$ cat src/rtl/fp_add_pkg.sv
// Shared types and constants for the two-port floating-point adder arbiter.
package fp_add_pkg;

    localparam int OP_W = 32;
    localparam logic [OP_W-1:0] QNAN = 32'h7FC0_0000;

    typedef enum logic [1:0] {
        ST_IDLE  = 2'd0,
        ST_ISSUE = 2'd1,
        ST_WAIT  = 2'd2,
        ST_RESP  = 2'd3
    } state_e;

    function automatic logic [1:0] id_to_onehot(input logic id);
        return id ? 2'b10 : 2'b01;
    endfunction

endpackage

$ cat src/rtl/fp_add_arbiter_rr_arb2.sv
// Two-way round-robin grant: a lone requester wins, a tie goes to the port not granted last.
module rr_arb2 (
    input  logic [1:0] valid,
    input  logic       last,
    output logic [1:0] grant
);

    always_comb begin
        grant = 2'b00;
        case (valid)
            2'b01:   grant = 2'b01;
            2'b10:   grant = 2'b10;
            2'b11:   grant = last ? 2'b01 : 2'b10;
            default: grant = 2'b00;
        endcase
    end

endmodule

$ cat src/rtl/fp_add_arbiter.sv
// Shares one external IEEE-754 single adder between two requesters, one operation at a time.
// state | meaning
// IDLE  | grant and accept one request ; ISSUE | pulse adder_en with captured operands
// WAIT  | wait for adder idle or timeout ; RESP | hold result for the captured requester
module fp_add_arbiter
    import fp_add_pkg::*;
#(
    parameter int TIMEOUT_CYC = 64,
    parameter int MIN_WAIT    = 1
) (
    input  logic            clk,
    input  logic            rst,
    input  logic [1:0]      req_valid,
    output logic [1:0]      req_ready,
    input  logic [OP_W-1:0] req_a0,
    input  logic [OP_W-1:0] req_b0,
    input  logic [OP_W-1:0] req_a1,
    input  logic [OP_W-1:0] req_b1,
    output logic [1:0]      rsp_valid,
    input  logic [1:0]      rsp_ready,
    output logic [OP_W-1:0] rsp_sum,
    output logic            rsp_err,
    output logic            adder_en,
    output logic [OP_W-1:0] adder_a,
    output logic [OP_W-1:0] adder_b,
    input  logic [OP_W-1:0] adder_sum,
    input  logic            adder_busy
);

    localparam int CNT_MAX = (TIMEOUT_CYC > MIN_WAIT) ? TIMEOUT_CYC : MIN_WAIT;
    localparam int CNT_W   = $clog2(CNT_MAX + 1);
    localparam logic [CNT_W-1:0] MIN_W = CNT_W'(MIN_WAIT);
    localparam logic [CNT_W-1:0] TO_C  = CNT_W'(TIMEOUT_CYC);

    state_e            state_q, state_d;
    logic              armed_q;
    logic              last_q;
    logic              id_q;
    logic [CNT_W-1:0]  cnt_q;
    logic              adder_en_q;
    logic [OP_W-1:0]   adder_a_q, adder_b_q;
    logic [OP_W-1:0]   rsp_sum_q;
    logic              rsp_err_q;
    logic [1:0]        rsp_valid_q;

    logic [1:0]        grant;
    logic              req_xfer, xfer_id, rsp_xfer, done, timeout;

    rr_arb2 u_rr (
        .valid (req_valid),
        .last  (last_q),
        .grant (grant)
    );

    // armed_q keeps req_ready low until the first clock edge after reset release
    assign req_ready = (state_q == ST_IDLE && armed_q) ? grant : 2'b00;
    assign req_xfer  = |(req_valid & req_ready);
    assign xfer_id   = req_ready[1];
    assign rsp_xfer  = |(rsp_valid_q & rsp_ready);
    assign done      = (cnt_q >= MIN_W) && !adder_busy;
    assign timeout   = !done && (cnt_q >= TO_C);

    assign adder_en  = adder_en_q;
    assign adder_a   = adder_a_q;
    assign adder_b   = adder_b_q;
    assign rsp_sum   = rsp_sum_q;
    assign rsp_err   = rsp_err_q;
    assign rsp_valid = rsp_valid_q;

    always_comb begin
        state_d = state_q;
        case (state_q)
            ST_IDLE:  if (req_xfer) state_d = ST_ISSUE;
            ST_ISSUE: state_d = ST_WAIT;
            ST_WAIT:  if (done || timeout) state_d = ST_RESP;
            ST_RESP:  if (rsp_xfer) state_d = ST_IDLE;
            default:  state_d = ST_IDLE;
        endcase
    end

    always_ff @(posedge clk or posedge rst) begin
        if (rst) begin
            state_q     <= ST_IDLE;
            armed_q     <= 1'b0;
            last_q      <= 1'b1;
            id_q        <= 1'b0;
            cnt_q       <= '0;
            adder_en_q  <= 1'b0;
            adder_a_q   <= '0;
            adder_b_q   <= '0;
            rsp_sum_q   <= '0;
            rsp_err_q   <= 1'b0;
            rsp_valid_q <= 2'b00;
        end else begin
            state_q    <= state_d;
            armed_q    <= 1'b1;
            adder_en_q <= 1'b0;
            case (state_q)
                ST_IDLE: begin
                    if (req_xfer) begin
                        id_q       <= xfer_id;
                        last_q     <= xfer_id;
                        adder_a_q  <= xfer_id ? req_a1 : req_a0;
                        adder_b_q  <= xfer_id ? req_b1 : req_b0;
                        adder_en_q <= 1'b1;
                    end
                end
                ST_ISSUE: cnt_q <= '0;
                ST_WAIT: begin
                    if (done) begin
                        rsp_sum_q   <= adder_sum;
                        rsp_err_q   <= 1'b0;
                        rsp_valid_q <= id_to_onehot(id_q);
                    end else if (timeout) begin
                        rsp_sum_q   <= QNAN;
                        rsp_err_q   <= 1'b1;
                        rsp_valid_q <= id_to_onehot(id_q);
                    end else begin
                        cnt_q <= cnt_q + 1'b1;
                    end
                end
                ST_RESP: if (rsp_xfer) rsp_valid_q <= 2'b00;
                default: ;
            endcase
        end
    end

endmodule

$ cat config.mk
export PLATFORM = asap7
export DESIGN_NAME = fp_add_arbiter
export DESIGN_NICKNAME = d
export VERILOG_FILES = /design/src/rtl/fp_add_pkg.sv /design/src/rtl/fp_add_arbiter_rr_arb2.sv /design/src/rtl/fp_add_arbiter.sv
export SDC_FILE = /design/constraint.sdc
export NUM_CORES = 1
export LEC_CHECK = 0
export ABC_CLOCK_PERIOD_IN_PS = 787
export BUFFER_PORTS_ARGS = -buffer_cell BUFx2_ASAP7_75t_R
export CELL_PAD_IN_SITES_DETAIL_PLACEMENT = 0
export CELL_PAD_IN_SITES_GLOBAL_PLACEMENT = 1
export CORE_AREA = 1 1 15.9 16.1
export CORNER = BC
export CTS_BUF_LIST = BUFx8_ASAP7_75t_R
export CTS_CLUSTER_DIAMETER = 10
export CTS_CLUSTER_SIZE = 25
export DETAILED_ROUTE_END_ITERATION = 16
export DIE_AREA = 0 0 16.9 17.1
export HOLD_SLACK_MARGIN = 12.0
export PLACE_DENSITY_LB_ADDON = 0.1
export SKIP_LAST_GASP = 1
export SYNTH_ARGS = -nofsm -noshare
export SYNTH_HDL_FRONTEND = slang
export SYNTH_SLANG_ARGS = --single-unit
$ cat constraint.sdc
# times in ps, capacitances in fF
create_clock -name clk -period 787 [get_ports clk]
set_input_delay 39.35 -clock clk [delete_from_list [all_inputs] [get_ports clk]]
set_output_delay 39.35 -clock clk [all_outputs]
set_load 5 [all_outputs]
==> summary.md <==
| Metric | Value |
|---|---|
| Pin count of the biggest net entering global routing | `approximately 70` |
| RSZ-0062 raised after global routing | `no` |
| Crit. Startpoint | `req_valid[0]` |
| Worst slew margin | `0.195` |
| CTS tree | `built` |
| Via density | `about 7` |
| Latest clock arrival within the worst-skew pair | `around 44 ps` |
| # setup viols final | `0` |
| Syn-to-layout area delta | `37.0%` |
| Final slew viol count | `0` |
| Largest driver fanout on the critical path | `67` |
| Num CTS Buffers | `9` |
| Core Box Area | `around 220 µm²` |
| Fin. Hold Viols | `0` |
| First-pass GRT wire length | `3830 µm` |
| Vias in the first global route | `between 7000 and 8000` |
| Yosys warning total | `1` |
| Leakage | `a little under 0.05 µW` |
| DRT iter0 DRCs | `285` |
| Slowest cell on the critical path | `NAND2x2` |
| Initial Util | `0.393` |
| Fill cell count | `between 1000 and 1500` |
| I/O Pins | `269` |
| CP endpoint kind | `output pin` |
| Num rows | `55` |
| Multi-input logic area | `about 34 µm²` |
| CP Class | `in2out` |
| Worst Skew | `3.66 ps` |
| Antenna fix cells | `0` |
| Synthesized cell area | `just under 90 µm²` |
| Synth Register Bits | `112` |
| Max cap viols | `0` |
| Total track usage | `0.102` |
| Share of cells above drive strength 1 | `0.458` |
| CTS H-tree depth | `3` |
| Status | `finished clean` |
| Fmax | `2.11 GHz` |
| Setup Buffers After CTS | `0` |
| Height of the chip | `approximately 17 µm` |
| CTS clock-pin slew for the worst setup and hold paths | `~17 ps` |
| Sequential fraction of the synthesis area | `0.490` |
| Critical Path RT | `748 ps` |
| Vias post-DR | `between 7000 and 8000` |
| FF-to-FF Start | `state_q[1]$_DFFE_PP0P_` |
| Sink Count | `112` |
| DRT antenna net count | `0` |
| Final Critical Period | `474 ps` |
| CP peak stage delay | `~120 ps` |
| Critical path arrival | `434 ps` |
| Gp weighted congestion | `between 0.5 and 0.6` |
| CTS root buf | `BUFx8` |
| Register area | `between 40 and 50 µm²` |
| Startpoint Class | `input pin` |
| Die width | `~17 µm` |
| VDD IR-drop max | `roughly 0.0027 V` |
| Routed WL per cell | `roughly 2.3 µm` |
| Pwr Density | `approximately 11000 nW/µm²` |
| Top Family by Delay on Critical Path | `buffers and inverters` |
| Distinct cells, synth | `27` |
| PortBufs | `between 200 and 300` |
| DP Area | `109 µm²` |
| CP Buf/Inv Count | `4` |
| Actual slew at the worst max-slew pin | `around 260 ps` |
| Fin crit share | `0.602` |
| Crit-path cells | `BUFx2, INVx1, OA21x2, NAND2x2, INVx1, BUFx2` |
| Hold path startpoint | `adder_busy` |
| CTS Buffer Depth | `2` |
| Mapped Cells | `between 500 and 600` |
| Type of the worst min-delay path | `in2reg` |
| WHS | `~14 ps` |
| Mean Syn Cell Area | `about 0.15 µm²` |
| DRC Markers | `0` |
| Setup_tns | `0 ps` |
| Die Area | `289 µm²` |
| Routed WL | `2520 µm` |
| Router iterations before antenna repair | `5` |
| Final #Nets | `about 1200` |
| Fin area | `~120 µm²` |
| Grt ovf | `0` |
| DP HPWL | `1730 µm` |
==> metal layers <==
layer  wire length [µm]  track usage  part of all wire  up-vias
M1                    -            -                 -     2862
M2                  869        0.227              0.34     4203
M3                 1120        0.189              0.44      736
M4                  384       0.0453              0.15      156
M5                  150       0.0447             0.059        0
M6                    0            0                 0        0
M7                    0            0                 0        -
==> where the power goes <==
group / leakage, µW / switching, µW / internal (µW)
clock: 0.00188 / 76.7 / 62.2
combinational: 0.0342 / 413 / 305
sequential: 0.0131 / 44.9 / 366
total: 0.0491 / 534 / 733
==> area by class of cell <==
class / count / area share
Sequential cell: 112 / 0.358
Multi-Input combinational cell: 277 / 0.283
Timing Repair Buffer: 368 / 0.226
Inverter: 124 / 0.0458
Tie cell: 113 / 0.0416
Tap cell: 110 / 0.0270
Clock buffer: 10 / 0.0147
Clock inverter: 6 / 0.00417
==> cell usage in the layout (no fill, tap or decap), types with 5 or more instances in the layout <==
| cell | Yosys | routed |
|---|---|---|
| AND2x2 | 6 | 6 |
| DFFASRHQNx1 | 112 | 112 |
| INVx1 | 124 | 123 |
| AO22x1 | 24 | 24 |
| BUFx2 | 47 | 364 |
| OR4x1 | 5 | 5 |
| AOI22x1 | 10 | 10 |
| AND5x1 | 64 | 64 |
| OA21x2 | 67 | 67 |
| TIEHIx1 | 1 | 113 |
| BUFx8 | 0 | 10 |
| AO221x1 | 67 | 67 |
| NAND2x1 | 7 | 6 |
==> path summary, 6_finish.rpt <==
check                                           to  slack, ps  cells after the start
min in group asynchronous   rsp_sum[3]$_DFFE_PP0P_         25                      2
max in group asynchronous  rsp_sum[11]$_DFFE_PP0P_        617                      3
max reg2reg                 state_q[0]$_DFFE_PP0P_        405                      5
min reg2reg                rsp_sum[22]$_DFFE_PP0P_         39                      1
min                            rsp_err$_DFFE_PP0P_         14                      3
max                                   req_ready[1]        313                      6
==> state kept, by name, indices dropped and copies added (netlist names) <==
register and count:
adder_a 32, adder_b 32, rsp_sum 32, cnt_q 7, rsp_valid 2, state_q 2, adder_en 1, armed_q 1
id_q 1, last_q 1, rsp_err 1
==> Yosys cell counts, drive strengths merged <==
cell type  number  area (µm²)
AOI22          10        1.46
AO221          67        9.77
OAI21           2       0.233
BUF            63        5.23
AND3            3       0.262
AOI211          2       0.350
NOR2            3       0.262
NAND2           8       0.758
AND2            8       0.816
OR2             1      0.0875
AO22           24        3.15
AO32            2       0.233
INV           124        5.42
AOI221          1       0.204
TIEHI           1      0.0437
DFFASRHQN     112        42.5
OR3             1      0.0875
AND4            4       0.408
AO21            2       0.175
OA21           67        6.84
AND5           64        7.46
OAI22           3       0.437
OR4             5       0.510
==> repair_timing <==
item	4_1_cts	5_1_grt
endpoints found under the hold margin	96	0
hold buffers	96	0
gates resized for setup	0	0
==> worst min-delay path: cells and delay by family <==
family	cells	cell delay, ps
compound gates	1	7
simple gates	1	9
buf+inv	1	14
==> stage by stage <==
stage | utilization | instances | total power, µW | setup WS, ps
after detailed placement | 0.497 | 1008 | 1120 | 357
after global routing | 0.538 | 1120 | 1310 | 306
after global placement | 0.497 | 1008 | 1120 | 359
after floorplan | - | 689 | 974 | 455
after CTS | 0.538 | 1120 | 1270 | 356
final | 0.538 | 1120 | 1270 | 313
==> cell families after synthesis <==
family / Yosys count / synth area share
buffers and inverters: 187 / 0.123
DFF: 112 / 0.490
other: 1 / 0.000505
AOI/OAI and AO/OA: 180 / 0.264
and+or+nand+nor: 97 / 0.123
Power figures use the tool's default switching activity.
